===== src/rtl/tug_engine.sv =====
// Game core for the two-player ADC tug-of-war display: single-player bar level with
// hysteresis, or a rate-limited tug-of-war match, decoded onto the renderer's screen index.
module tug_engine #(
    parameter int DATA_W      = 12,
    parameter int NPOS        = 15,
    parameter int STEP_CYCLES = 1000000,
    parameter int DEADBAND    = 64,
    parameter int HYST        = 16
) (
    input  logic              clk,
    input  logic              reset,
    input  logic              mode,
    input  logic              start,
    input  logic [DATA_W-1:0] p1data,
    input  logic [DATA_W-1:0] p2data,
    output logic [5:0]        screen,
    output logic [3:0]        level,
    output logic [3:0]        pos,
    output logic              running,
    output logic              p1_win,
    output logic              p2_win,
    output logic              step
);

    localparam int SH = DATA_W - 4;
    localparam int CW = (STEP_CYCLES > 1) ? $clog2(STEP_CYCLES) : 1;
    localparam logic [CW-1:0] CNT_MAX = CW'(STEP_CYCLES - 1);
    localparam logic [3:0] CENTER = 4'((NPOS - 1) / 2);
    localparam logic [3:0] LAST = 4'(NPOS - 1);
    localparam logic [SH:0] HYST_V = (SH+1)'(HYST);
    localparam logic [SH:0] BIN_SPAN = (SH+1)'(1 << SH);
    localparam logic signed [DATA_W:0] DB_POS = (DATA_W+1)'(DEADBAND);
    localparam logic signed [DATA_W:0] DB_NEG = -DB_POS;

    typedef enum logic [1:0] {
        IDLE = 2'd0,
        RUN  = 2'd1,
        WIN  = 2'd2
    } state_t;

    state_t state, state_n;

    logic [DATA_W-1:0] p1_q, p2_q;
    logic              mode_q;
    logic [CW-1:0]     cnt, cnt_n;
    logic [3:0]        pos_n, level_n, pos_mv;
    logic              p1_win_n, p2_win_n;
    logic              mode_chg, start_m;
    logic [3:0]        bin;
    logic [SH-1:0]     low;
    logic [SH:0]       up_gap, down_gap;
    logic signed [DATA_W:0] diff;

    assign mode_chg = (mode != mode_q);
    // A mode edge outranks a simultaneous start; start means nothing in single mode.
    assign start_m  = mode & start & ~mode_chg;
    assign step     = (cnt == CNT_MAX);
    assign running  = (state == RUN);

    assign bin      = p1_q[DATA_W-1 -: 4];
    assign low      = p1_q[SH-1:0];
    assign up_gap   = {1'b0, low};
    assign down_gap = BIN_SPAN - {1'b0, low};
    assign diff     = $signed({1'b0, p1_q}) - $signed({1'b0, p2_q});

    always_ff @(posedge clk or posedge reset) begin
        if (reset) begin
            p1_q   <= '0;
            p2_q   <= '0;
            mode_q <= 1'b0;
            cnt    <= '0;
        end else begin
            p1_q   <= p1data;
            p2_q   <= p2data;
            mode_q <= mode;
            cnt    <= cnt_n;
        end
    end

    always_comb begin
        cnt_n = step ? '0 : cnt + CW'(1);
        if (mode_chg || start_m)
            cnt_n = '0;
        else if (mode && (state != RUN))
            cnt_n = '0;
    end

    always_comb begin
        level_n = level;
        if (!mode && step && !mode_chg) begin
            if ((bin > level) && (up_gap >= HYST_V))
                level_n = bin;
            else if ((bin < level) && (down_gap > HYST_V))
                level_n = bin;
        end
    end

    always_comb begin
        pos_mv = pos;
        if (diff > DB_POS)
            pos_mv = (pos == LAST) ? pos : pos + 4'd1;
        else if (diff < DB_NEG)
            pos_mv = (pos == 4'd0) ? pos : pos - 4'd1;
    end

    always_ff @(posedge clk or posedge reset) begin
        if (reset) begin
            state  <= IDLE;
            pos    <= CENTER;
            level  <= 4'd0;
            p1_win <= 1'b0;
            p2_win <= 1'b0;
        end else begin
            state  <= state_n;
            pos    <= pos_n;
            level  <= level_n;
            p1_win <= p1_win_n;
            p2_win <= p2_win_n;
        end
    end

    always_comb begin
        state_n  = state;
        pos_n    = pos;
        p1_win_n = p1_win;
        p2_win_n = p2_win;
        if (mode_chg || !mode) begin
            state_n = IDLE;
            if (mode_chg) begin
                pos_n    = CENTER;
                p1_win_n = 1'b0;
                p2_win_n = 1'b0;
            end
        end else begin
            unique case (state)
                IDLE: begin
                    if (start_m) begin
                        state_n  = RUN;
                        pos_n    = CENTER;
                        p1_win_n = 1'b0;
                        p2_win_n = 1'b0;
                    end
                end
                RUN: begin
                    // Restart discards any step landing in the same cycle.
                    if (start_m) begin
                        pos_n = CENTER;
                    end else if (step) begin
                        pos_n = pos_mv;
                        if (pos_mv == LAST) begin
                            state_n  = WIN;
                            p1_win_n = 1'b1;
                        end else if (pos_mv == 4'd0) begin
                            state_n  = WIN;
                            p2_win_n = 1'b1;
                        end
                    end
                end
                WIN: begin
                    if (start_m) begin
                        state_n  = RUN;
                        pos_n    = CENTER;
                        p1_win_n = 1'b0;
                        p2_win_n = 1'b0;
                    end
                end
                default: state_n = IDLE;
            endcase
        end
    end

    always_comb begin
        screen = 6'd31;
        if (!mode)
            screen = {2'b00, level};
        else if (state != IDLE)
            screen = 6'd16 + {2'b00, pos};
    end

endmodule


===== config.mk =====
export PLATFORM = asap7
export DESIGN_NAME = tug_engine
export DESIGN_NICKNAME = d
export VERILOG_FILES = /design/src/rtl/tug_engine.sv
export SDC_FILE = /design/constraint.sdc
export NUM_CORES = 1
export LEC_CHECK = 0
export ABC_CLOCK_PERIOD_IN_PS = 360
export BUFFER_PORTS_ARGS = -buffer_cell BUFx2_ASAP7_75t_R
export CAP_MARGIN = 20
export CORE_UTILIZATION = 35
export CORNER = BC
export DETAILED_ROUTE_END_ITERATION = 10
export GPL_TIMING_DRIVEN = 0
export PLACE_DENSITY = 0.51
export REMOVE_ABC_BUFFERS = 1
export SETUP_SLACK_MARGIN = 5.0
export SLEW_MARGIN = 20
export SYNTH_ARGS = -nofsm -noshare
export SYNTH_HDL_FRONTEND = slang
export SYNTH_SLANG_ARGS = --single-unit
export TNS_END_PERCENT = 100

===== constraint.sdc =====
# times in ps, capacitances in fF
create_clock -name clk -period 360 [get_ports clk]
set_input_delay 18 -clock clk [delete_from_list [all_inputs] [get_ports clk]]
set_output_delay 18 -clock clk [all_outputs]
set_load 1 [all_outputs]

### Word level (Yosys, flattened, before mapping)

Index checks and enable logic that the tools add are counted.
W data, S select, Z words.

* $add $sub $neg: 6
* multipliers: 0
* div/mod/pow operators: 0
* $lt $le $gt $ge: 6
* equal/unequal tests: 16
* shift-type cells: 0
* multiplexer cells: 37
* bitwise gates (word level): 3
* reductions and logical operators: 21

Operator list (number)
* $mux W20: 3
* $mux W4: 11
* $add A20 B1 Y20 const B: 1
* $eq A20 B20 Y1 const B: 1
* $gt A13 B8 Y1 const B: 1
* $lt A13 B7 Y1 const B: 1
* $sub A12 B12 Y13: 1
* $mux W2: 6
* $mux W6: 2
* $ne A3 B1 Y1 const B: 4
* $mux W1: 11
* $gt A9 B5 Y1 const B: 1
* $sub A9 B8 Y9 const A: 1
* $eq A4 B4 Y1 const B: 2
* $ge A8 B5 Y1 const B: 1
* $logic_not A4 Y1: 2
* $ne A4 B1 Y1 const B: 2
* $pmux W4 S2: 1
* $reduce_and A4 Y1: 2
* $reduce_and A7 Y1: 1
* $add A5 B4 Y6 const A: 1
* $reduce_and A6 Y1: 1
* $logic_and A1 B1 Y1: 5
* $add A4 B1 Y4 const B: 1
* 21 further kinds: 26

* flip-flop bits (word level): 57
* bits in latches: 0
* RAM bits: 0
* memory bits (read-only): 0
* bits of input ports: 28
* output and inout bits: 18
* word-level logic and storage cells: 98
* memories kept: 0

### Longest topological paths before layout

Gate-level depths: netlist of the first run.

* depth after elaboration: 11
* depth in mapped cells: 12
* depth with buffers taken out: 11

### Least setup slack after synthesis of the first run

No wires, ideal clock.

* path kind: flip-flop to flip-flop
* start point: register cnt[0]
* end point: register cnt[17]
* setup time: 14.6 ps
* arrival time: 320.0 ps
* path slack: 25.5 ps
* cell stages (with the launch flop): 11
* clock period less this slack: 334.5 ps
* path through: DFFASRHQNx1 > OR3x1 > OR3x1 > OR3x1 > OR3x1 > OR3x1 > OR3x1 > OR3x1 > OR3x1 > XOR2x2 > AND2x4

* longest elaborated chain between the ends: 4
* elaborated cells on any way between the ends: 5
* those cells by class: add/sub (1); eq/ne (1); mux (3)

Ends and longest elaborated chain
* start: declaration: line 45 `logic [CW-1:0] cnt, cnt_n;`
* start signal: assignment: line 76 `cnt <= cnt_n;`
* $add A20 B1 Y20 / $eq A20 B20 Y1 (equally long branches): line 81, 57
* $mux W20 *: line 81 `cnt_n = step ? '0 : cnt + CW'(1);`
* $mux W20 *: line 84 `else if (mode && (state != RUN))`
* $mux W20 *: line 82 `if (mode_chg || start_m)`
* named net cnt_n[17]: line 45

Mark *: on every way through the listed nets, which the timed path passes. The rest lies on a longest branch.
A chain may end at the register's enable or synchronous reset.

### Final worst setup path of the first run

* start point: register cnt[1]
* end point: register cnt[17]

Same word-level chain as after synthesis.

==> flow_summary.toml, run 1 <==
[run_status]
status = "complete, but fails checks"
violations = "hold timing"

[worst_setup_path]
crit_path_frequent_cell = "OR3x1"
cp_cell_sequence = "OR3x1 -> OR3x1 -> OR3x1 -> OR3x1 -> OR3x1 -> OR3x1 -> OR3x1 -> OR3x1 -> XOR2x2 -> AND2x4"
cp.required_ps = 393
path_max_fanout = 5
end_kind = "flop"
crit_slowest_cell = "DFFASRHQNx1"
slowest_delay_ps = 49
cp.arrival_ps = 383
crit_type = "flop to flop"
cp-start-kind = "flop"

[final_layout]
n_antenna_cell = 0
areaGrowthSynthToFinish_pct = 31.6
layout-drive-gt1-share_pct = 42.9
final_cells = 624
fill_cells = 780
final_common_cell = "BUFx2"
layout_common_cells = "BUFx2, DFFASRHQNx1, TIEHIx1"
num-nets-final = 561

[timing]
fin_crit_sh_pct = 97.1
rsz0062_at_grt = "yes"
holdWs_ps = -0.699
setup_viol = 0
min_period_ps = 350
relSlewSlack_pct = 70.6
final_hold_viol_count = 2
fin_skew_ps = 2.68
drv_slew = 0
tns_ps = 0
timing.fmax_mhz = 2860
tightest_slew_ps = 94.1

[place]
dp.final_hpwl_um = 741
port-buffer-count = 44
gp_congestion = 0.518
placed_cells = 526

[clock_tree]
clkSlewWorstSetupHoldPaths_ps = 16
ctsLongestPathBuffers = 2
tritoncts = "done"
root_buffer = "BUFx4"
cts_buffers = 9
clkLatencyLatePin_ps = 46
htreeDepth = 3
cts_num_sinks = 57

[yosys]
synthTopCellsByArea = "DFFASRHQNx1, AND3x1, NAND2x1, XNOR2x2, INVx1"
synth-seq-cells = 57
yosysWarnings = 1
yosysTopAreaCell = "DFFASRHQNx1"
yosysSeqAreaShare_pct = 43.5
synth_area_sq_um = 49.7
ys_types = 36
netlist.area_leader.share_pct = 43.5
async_reset_ff_share_pct = 100
avgSynthCellArea_sq_um = 0.142
synth_ff_type = "DFFASRHQNx1"
synthCells = 349

[drt]
drt_iter0_drc = 97
route.detailed.drc = 0
via_per_inst = 5.98
dr.pass1.iters = 3
ant_nets = 0
vias = 3732
drt-wirelength-per-cell_um = 1.61
finalWirelength_um = 1010

[min_path]
hold_class = "input pin to async pin"

[die]
start_util_pct = 36.0
die_area_sq_um = 194
core_area_sq_um = 138
row_count = 43
io_pins = 46
die_w_um = 13.9
die_h_um = 13.9

[global_route]
grt_max_degree = 33
grt_pass1_vias = 3735
grt_pass1_wl_um = 1670
grt-ovfl-total = 0
globalRouteTotalUtil_pct = 6.75

[power]
powerDensity_nw_per_um2 = 7880
p_leak_uw = 0.0345
vdd_ir_drop_max_mv = 1.92

[run]
maxCapViolCount = 0
[per-layer routing]
layer  up-vias  routed length [um]  GRT usage, %  part of all wire [%]
M7           -                   0             0                     0
M6           0                   0             0                     0
M3         127                 490          13.2                    49
M1        1495                   -             -                     -
M2        2069                 414          15.1                    41
M5           0                  45          3.17                   4.5
M4          41                  56          1.74                   5.6
[path summary, 6_finish.rpt]
check	from	to	slack, ps	cells past startpoint
worst min-delay path	reset	p2_q[0]$_DFF_PP0_	-0.7	3
max in group asynchronous	reset	pos[2]$_DFFE_PP1P_	287	4
min in group clk	p1data[0]	p1_q[0]$_DFF_PP0_	4	4
worst max register to register	cnt[1]$_DFF_PP0_	cnt[17]$_DFF_PP0_	10	10
worst max-delay path	cnt[1]$_DFF_PP0_	cnt[17]$_DFF_PP0_	10	10
worst min register to register	p1_win$_DFFE_PP0P_	p1_win$_DFFE_PP0P_	39	1
[kinds of logic (layout without fill, tap and decap cells)]
| kind of cell | Yosys count | count (layout) | share of synthesized area (%) |
|---|---|---|---|
| adder cells (fa/ha/maj) | 9 | 9 | 2.38 |
| AND/OR/NAND/NOR | 143 | 143 | 26.4 |
| XOR/XNOR | 25 | 25 | 8.18 |
| flip-flops | 57 | 57 | 43.5 |
| buffers and inverters | 53 | 186 | 5.25 |
| AO/OA/AOI/OAI | 60 | 60 | 14.2 |
| other | 2 | 58 | 0.176 |
[critical path: cells and delay by family, from the launching register on]
kind | cells | cell delay, ps
xor gates and xnor gates | 1 | 28
and+or+nand+nor | 9 | 256
DFF | 1 | 49
[state kept, by name (all words and copies together), names as in the netlist]
signal  cells
p2_q       12
pos         4
p1_win      1
state       2
cnt        20
p2_win      1
mode_q      1
p1_q       12
level       4
[area by class of cell]
cell class | count | area, sq um | area share, %
Clock buffer | 13 | 1.63 | 2.50
Sequential cell | 57 | 21.6 | 33.0
Tie cell | 58 | 2.54 | 3.88
Inverter | 43 | 1.90 | 2.90
Multi-Input combinational cell | 237 | 25.4 | 38.8
Tap cell | 86 | 2.51 | 3.83
Clock inverter | 3 | 0.248 | 0.379
Timing Repair Buffer | 127 | 9.59 | 14.7
[where the power goes]
group          leakage, uW  internal [uW]  total, uW  switching (uW)
Clock              0.00152            117        213            95.6
Combinational       0.0267           67.4        126            58.1
Sequential         0.00628            168        177            8.66
Total               0.0345            353        516             162
[cell usage after synthesis (10+ instances only)]
master,number
AND2x2,20
NAND2x1,30
INVx1,43
OR2x2,10
DFFASRHQNx1,57
AND4x1,12
BUFx2,10
AO21x1,10
OR3x1,19
XNOR2x2,14
AND3x1,31
OA21x2,15
[stage by stage]
step	power (uW)	utilization [%]	worst slack (ps)	cell area (sq um)
2_1_floorplan	267	-	25.5	51.4
3_3_place_gp	285	41.4	10.5	57.2
3_5_place_dp	287	41.7	9.66	57.5
4_1_cts	518	47.1	6.91	64.9
5_1_grt	534	47.4	3.43	65.4
6_report	516	47.4	10.4	65.4
[timing repair]
| action | in CTS | in global routing |
|---|---|---|
| resized for setup | 0 | 0 |
| hold endpoints to repair | 52 | 0 |
| endpoints found under the setup margin | 0 | 2 |
| setup buffers | 0 | 6 |
| hold buffers | 76 | 0 |
(Power assumes the default switching activity.)
==> inputs of run 2 (changes only) <==
--- a/config.mk
+++ b/config.mk
@@ -13,6 +13,7 @@
 export DETAILED_ROUTE_END_ITERATION = 10
 export GPL_TIMING_DRIVEN = 0
 export PLACE_DENSITY = 0.51
+export RECOVER_POWER = 100
 export REMOVE_ABC_BUFFERS = 1
 export SETUP_SLACK_MARGIN = 5.0
 export SLEW_MARGIN = 20
==> run 2 against run 1 <==
The flow now finishes without violations. Sequential share of layout area increased by 0.13 points. Clock power about the same. Clock-buffer cell count unchanged. Hold slack improved by 5.2 ps. Via count increased by 0.19%.
==> flow_summary.toml, run 2 (synthesis gave the netlist of run 1 again) <==
[global_route]
grt_pass1_vias = 3735
grt_max_degree = 33
grt-ovfl-total = 0
globalRouteTotalUtil_pct = 6.75
grt_pass1_wl_um = 1670

[final_layout]
n_antenna_cell = 0
areaGrowthSynthToFinish_pct = 31.1
largest_register_ffs = 20
regMostFlops = "cnt"
fill_cells = 782
layout-drive-gt1-share_pct = 42.8
num-nets-final = 561
layout_common_cells = "BUFx2, DFFASRHQNx1, TIEHIx1"
final_cells = 624
reg_top3 = "cnt: 20 flops, p1_q: 12 flops, p2_q: 12 flops"
final_common_cell = "BUFx2"

[worst_setup_path]
cp.arrival_ps = 383
crit_family = "simple AND/OR/NAND/NOR gates"
path_max_fanout = 5
crit_path_frequent_cell = "OR3x1"
cp_cell_sequence = "OR3x1 -> OR3x1 -> OR3x1 -> OR3x1 -> OR3x1 -> OR3x1 -> OR3x1 -> OR3x1 -> XOR2x2 -> AND2x4"
end_kind = "flop"
crit_slowest_cell = "DFFASRHQNx1"
reg2reg_slack_ps = 10
crit_type = "flop to flop"
cp.required_ps = 393
crit_buf_inv = 0
cp-start-kind = "flop"
slowest_delay_ps = 49

[drt]
via_per_inst = 5.99
ant_nets = 0
dr_wl_m4_um = 57
m2_length_um = 415
drt-wirelength-per-cell_um = 1.61
vias = 3739
dr.pass1.iters = 3
drt_iter0_drc = 101
finalWirelength_um = 1010
route.m3.wl_um = 489
route.detailed.drc = 0

[clock_tree]
clkLatencyLatePin_ps = 46
tritoncts = "done"
clkSlewWorstSetupHoldPaths_ps = 16
cts_num_sinks = 57
ctsLongestPathBuffers = 2
cts_buffers = 9
htreeDepth = 3
root_buffer = "BUFx4"

[min_path]
hold_class = "input pin to flop"

[timing]
rsz0062_at_grt = "yes"
tightest_slew_ps = 164
drv_slew = 0
min_period_ps = 350
timing.fmax_mhz = 2860
final_hold_viol_count = 0
fin_crit_sh_pct = 97.1
setup_viol = 0
fin_skew_ps = 2.77
relSlewSlack_pct = 48.7
tns_ps = 0
holdWs_ps = 4.49

[die]
start_util_pct = 36.0
die_w_um = 13.9
die_h_um = 13.9
die_area_sq_um = 194
core_area_sq_um = 138
row_count = 43
io_pins = 46

[power]
vdd_ir_drop_max_mv = 1.92
powerDensity_nw_per_um2 = 7890
p_leak_uw = 0.0342

[place]
gp_congestion = 0.518
dp.final_hpwl_um = 741
port-buffer-count = 44
placed_cells = 526

[run]
maxCapViolCount = 0

[run_status]
status = "completed"
## run 2: timing repair
action	CTS	global route
gates resized for setup	0	0
endpoints found under the setup margin	0	2
hold buffers	76	0
hold endpoints to repair	52	0
setup buffers	0	6
## run 2: path summary, 6_finish.rpt
check	cells past startpoint	from	endpoint
min	4	p1data[0]	p1_q[0]$_DFF_PP0_
max in group asynchronous	4	reset	pos[2]$_DFFE_PP1P_
max	10	cnt[1]$_DFF_PP0_	cnt[17]$_DFF_PP0_
min reg2reg	1	p1_win$_DFFE_PP0P_	p1_win$_DFFE_PP0P_
min in group asynchronous	3	reset	p2_q[0]$_DFF_PP0_
max reg2reg	10	cnt[1]$_DFF_PP0_	cnt[17]$_DFF_PP0_
## run 2: layer usage
layer / global-route usage [%] / vias up / share of wire, %
M1: - / 1495 / -
M2: 15.1 / 2074 / 41
M3: 13.2 / 129 / 49
M4: 1.74 / 41 / 5.7
M5: 3.17 / 0 / 4.5
M6: 0 / 0 / 0
M7: 0 / - / 0
## run 2: cell type report
| type | instances | area [sq um] | area share, % |
|---|---|---|---|
| multi-input combinational | 237 | 25.4 | 39.0 |
| tap | 86 | 2.51 | 3.85 |
| sequential | 57 | 21.6 | 33.2 |
| clock buffer | 13 | 1.63 | 2.51 |
| inverter | 43 | 1.88 | 2.89 |
| clock inverter | 3 | 0.248 | 0.380 |
| tie | 58 | 2.54 | 3.89 |
| timing repair buffer | 127 | 9.35 | 14.3 |
## run 2: power breakdown
part	internal, uW	leakage (uW)	switching (uW)
Clock	117	0.00152	95.4
Sequential	168	0.00628	8.65
Combinational	66.3	0.0264	57.9
## run 2: through the flow
| step | utilization [%] | worst slack [ps] | total power [uW] | cell area [sq um] |
|---|---|---|---|---|
| finish | 47.3 | 10.3 | 514 | 65.2 |
| global route | 47.3 | 3.43 | 533 | 65.2 |
| CTS | 47.1 | 6.91 | 518 | 64.9 |
| detailed placement | 41.7 | 9.66 | 287 | 57.5 |
| global placement | 41.4 | 10.5 | 285 | 57.2 |
| floorplan | - | 25.5 | 267 | 51.4 |
## run 2: worst register-to-register path, stage delays in order (launching register included)
cell and delay [ps]:
DFFASRHQNx1 49, OR3x1 32, OR3x1 31, OR3x1 31, OR3x1 29, OR3x1 30, OR3x1 29, OR3x1 32
OR3x1 32, XOR2x2 29, AND2x4 13
==> inputs of run 3 (changes only) <==
--- a/config.mk
+++ b/config.mk
@@ -5,11 +5,12 @@
 export SDC_FILE = /design/constraint.sdc
 export NUM_CORES = 1
 export LEC_CHECK = 0
-export ABC_CLOCK_PERIOD_IN_PS = 360
+export ABC_CLOCK_PERIOD_IN_PS = 390
 export BUFFER_PORTS_ARGS = -buffer_cell BUFx2_ASAP7_75t_R
 export CAP_MARGIN = 20
 export CORE_UTILIZATION = 35
 export CORNER = BC
+export CTS_BUF_LIST = BUFx4_ASAP7_75t_R
 export DETAILED_ROUTE_END_ITERATION = 10
 export GPL_TIMING_DRIVEN = 0
 export PLACE_DENSITY = 0.51
==> constraint.sdc (replaced) <==
# times in ps, capacitances in fF
create_clock -name clk -period 390 [get_ports clk]
set_input_delay 19.5 -clock clk [delete_from_list [all_inputs] [get_ports clk]]
set_output_delay 19.5 -clock clk [all_outputs]
set_load 1 [all_outputs]
==> run 3 against run 2 <==
Hold slack better by 1.6 ps. Combinational power down 9.7%. Clock power down 26%. Global-route usage about the same. Sequential power down 7%. Register-to-register slack better by 22 ps. Largest power group is now registers.
==> flow_summary.toml, run 3 (synthesis gave the netlist of run 1 again) <==
[clock_tree]
clkSlewWorstSetupHoldPaths_ps = 16
cts_num_sinks = 57
htreeDepth = 3
cts_buffers = 9
clkLatencyLatePin_ps = 46
tritoncts = "done"
cts_resized = 0
ctsLongestPathBuffers = 2
root_buffer = "BUFx4"
postCtsSetupRepairBufs = 0
ctsHoldBuffers = 76

[power]
p_total_uw = 432
vdd_ir_drop_max_mv = 1.83
p_leak_uw = 0.0331
powerDensity_nw_per_um2 = 6740

[drt]
drt_iter0_drc = 65
m2_length_um = 423
finalWirelength_um = 1000
route.detailed.drc = 0
via_per_inst = 6.03
drt-wirelength-per-cell_um = 1.62
vias = 3725
route.m3.wl_um = 482
ant_nets = 0
dr_wl_m4_um = 51
dr.pass1.iters = 2

[timing]
fin_crit_sh_pct = 91.7
holdWs_ps = 6.05
setup_ws_ps = 32.4
min_period_ps = 358
setup_viol = 0
final_hold_viol_count = 0
timing.fmax_mhz = 2800
rsz0062_at_grt = "no"
tns_ps = 0
tightest_slew_ps = 163
fin_skew_ps = 2.87
relSlewSlack_pct = 49.0
drv_slew = 0

[final_layout]
regMostFlops = "cnt"
largest_register_ffs = 20
final_common_cell = "BUFx2"
fill_cells = 792
seq_area_sq_um = 21.6
areaGrowthSynthToFinish_pct = 29.0
layout_common_cells = "BUFx2, DFFASRHQNx1, TIEHIx1"
layout-drive-gt1-share_pct = 41.9
reg_top3 = "cnt: 20 flops, p1_q: 12 flops, p2_q: 12 flops"
n_antenna_cell = 0
finalInstanceArea_sq_um = 64.2
multi_input_area_sq_um = 25.4
num-nets-final = 555

[worst_setup_path]
cp.arrival_ps = 401
slowest_delay_ps = 61
cp.required_ps = 433
cp-start-kind = "flop"
crit_family = "simple AND/OR/NAND/NOR gates"
crit_slowest_cell = "DFFASRHQNx1"
crit_buf_inv = 0
crit_path_frequent_cell = "OA211x2"
end_kind = "flop"
reg2reg_slack_ps = 32
cp_cell_sequence = "XNOR2x1 -> OA211x2 -> OA31x2 -> OR3x1 -> AO21x1 -> XOR2x2 -> AND5x1 -> NOR2x1 -> OA211x2 -> OR5x1 -> AND3x1"
path_max_fanout = 7
crit_type = "flop to flop"

[global_route]
globalRouteTotalUtil_pct = 6.77
grt_pass1_vias = 3728
grt_max_degree = 33
grt-ovfl-total = 0
grt_pass1_wl_um = 1680

[die]
die_area_sq_um = 194
die_w_um = 13.9
row_count = 43
io_pins = 46
core_area_sq_um = 138
die_h_um = 13.9
start_util_pct = 36.0

[place]
gp_congestion = 0.518
place_ws_ps = 39.7
dp.final_hpwl_um = 741
port-buffer-count = 44
dpl_cell_area_sq_um = 57.5

[run_status]
status = "completed"

[min_path]
hold_class = "input pin to flop"

[run]
maxCapViolCount = 0
## run 3: final cells by class
cell class / instances / share of cell area (%)
repair buffers: 121 / 13.8
tie cells: 58 / 3.95
well taps: 86 / 3.91
clock inverters: 6 / 0.659
flip-flops and latches: 57 / 33.7
multi-input cells: 237 / 39.5
inverters: 43 / 2.93
clock buffers: 10 / 1.59
## run 3: layer usage
layer  GRT usage, %  vias to the layer above  share of wire, %
M1                -                     1484                 -
M2             15.1                     2081                42
M7                0                        -                 0
M5             3.27                        0               4.6
M3             13.2                      118                48
M4             1.74                       42               5.1
M6                0                        0                 0
## run 3: worst paths after layout
path / startpoint / to / cells past startpoint
max in group asynchronous: reset / pos[2]$_DFFE_PP1P_ / 4
worst min register to register: p1_win$_DFFE_PP0P_ / p1_win$_DFFE_PP0P_ / 1
worst max-delay path: p1_q[4]$_DFF_PP0_ / pos[1]$_DFFE_PP1P_ / 11
worst min-delay path: p1data[0] / p1_q[0]$_DFF_PP0_ / 4
min in group asynchronous: reset / p2_q[0]$_DFF_PP0_ / 3
worst max register to register: p1_q[4]$_DFF_PP0_ / pos[1]$_DFFE_PP1P_ / 11
## run 3: power breakdown
group          internal, uW  switching [uW]  total [uW]
clock network          67.9            88.9         157
registers               155            8.66         164
logic                  59.4            52.0         112
## run 3: through the flow
step / std cells / util (%)
2_1_floorplan: 395 / -
3_3_place_gp: 525 / 41.4
3_5_place_dp: 526 / 41.7
4_1_cts: 618 / 46.7
5_1_grt: 618 / 46.5
6_report: 618 / 46.5
## run 3: worst register-to-register path, stage delays in order (launching register included)
cell and delay (ps):
DFFASRHQNx1 61, XNOR2x1 22, OA211x2 28, OA31x2 25, OR3x1 25, AO21x1 18
XOR2x2 26, AND5x1 39, NOR2x1 27, OA211x2 38, OR5x1 33, AND3x1 13
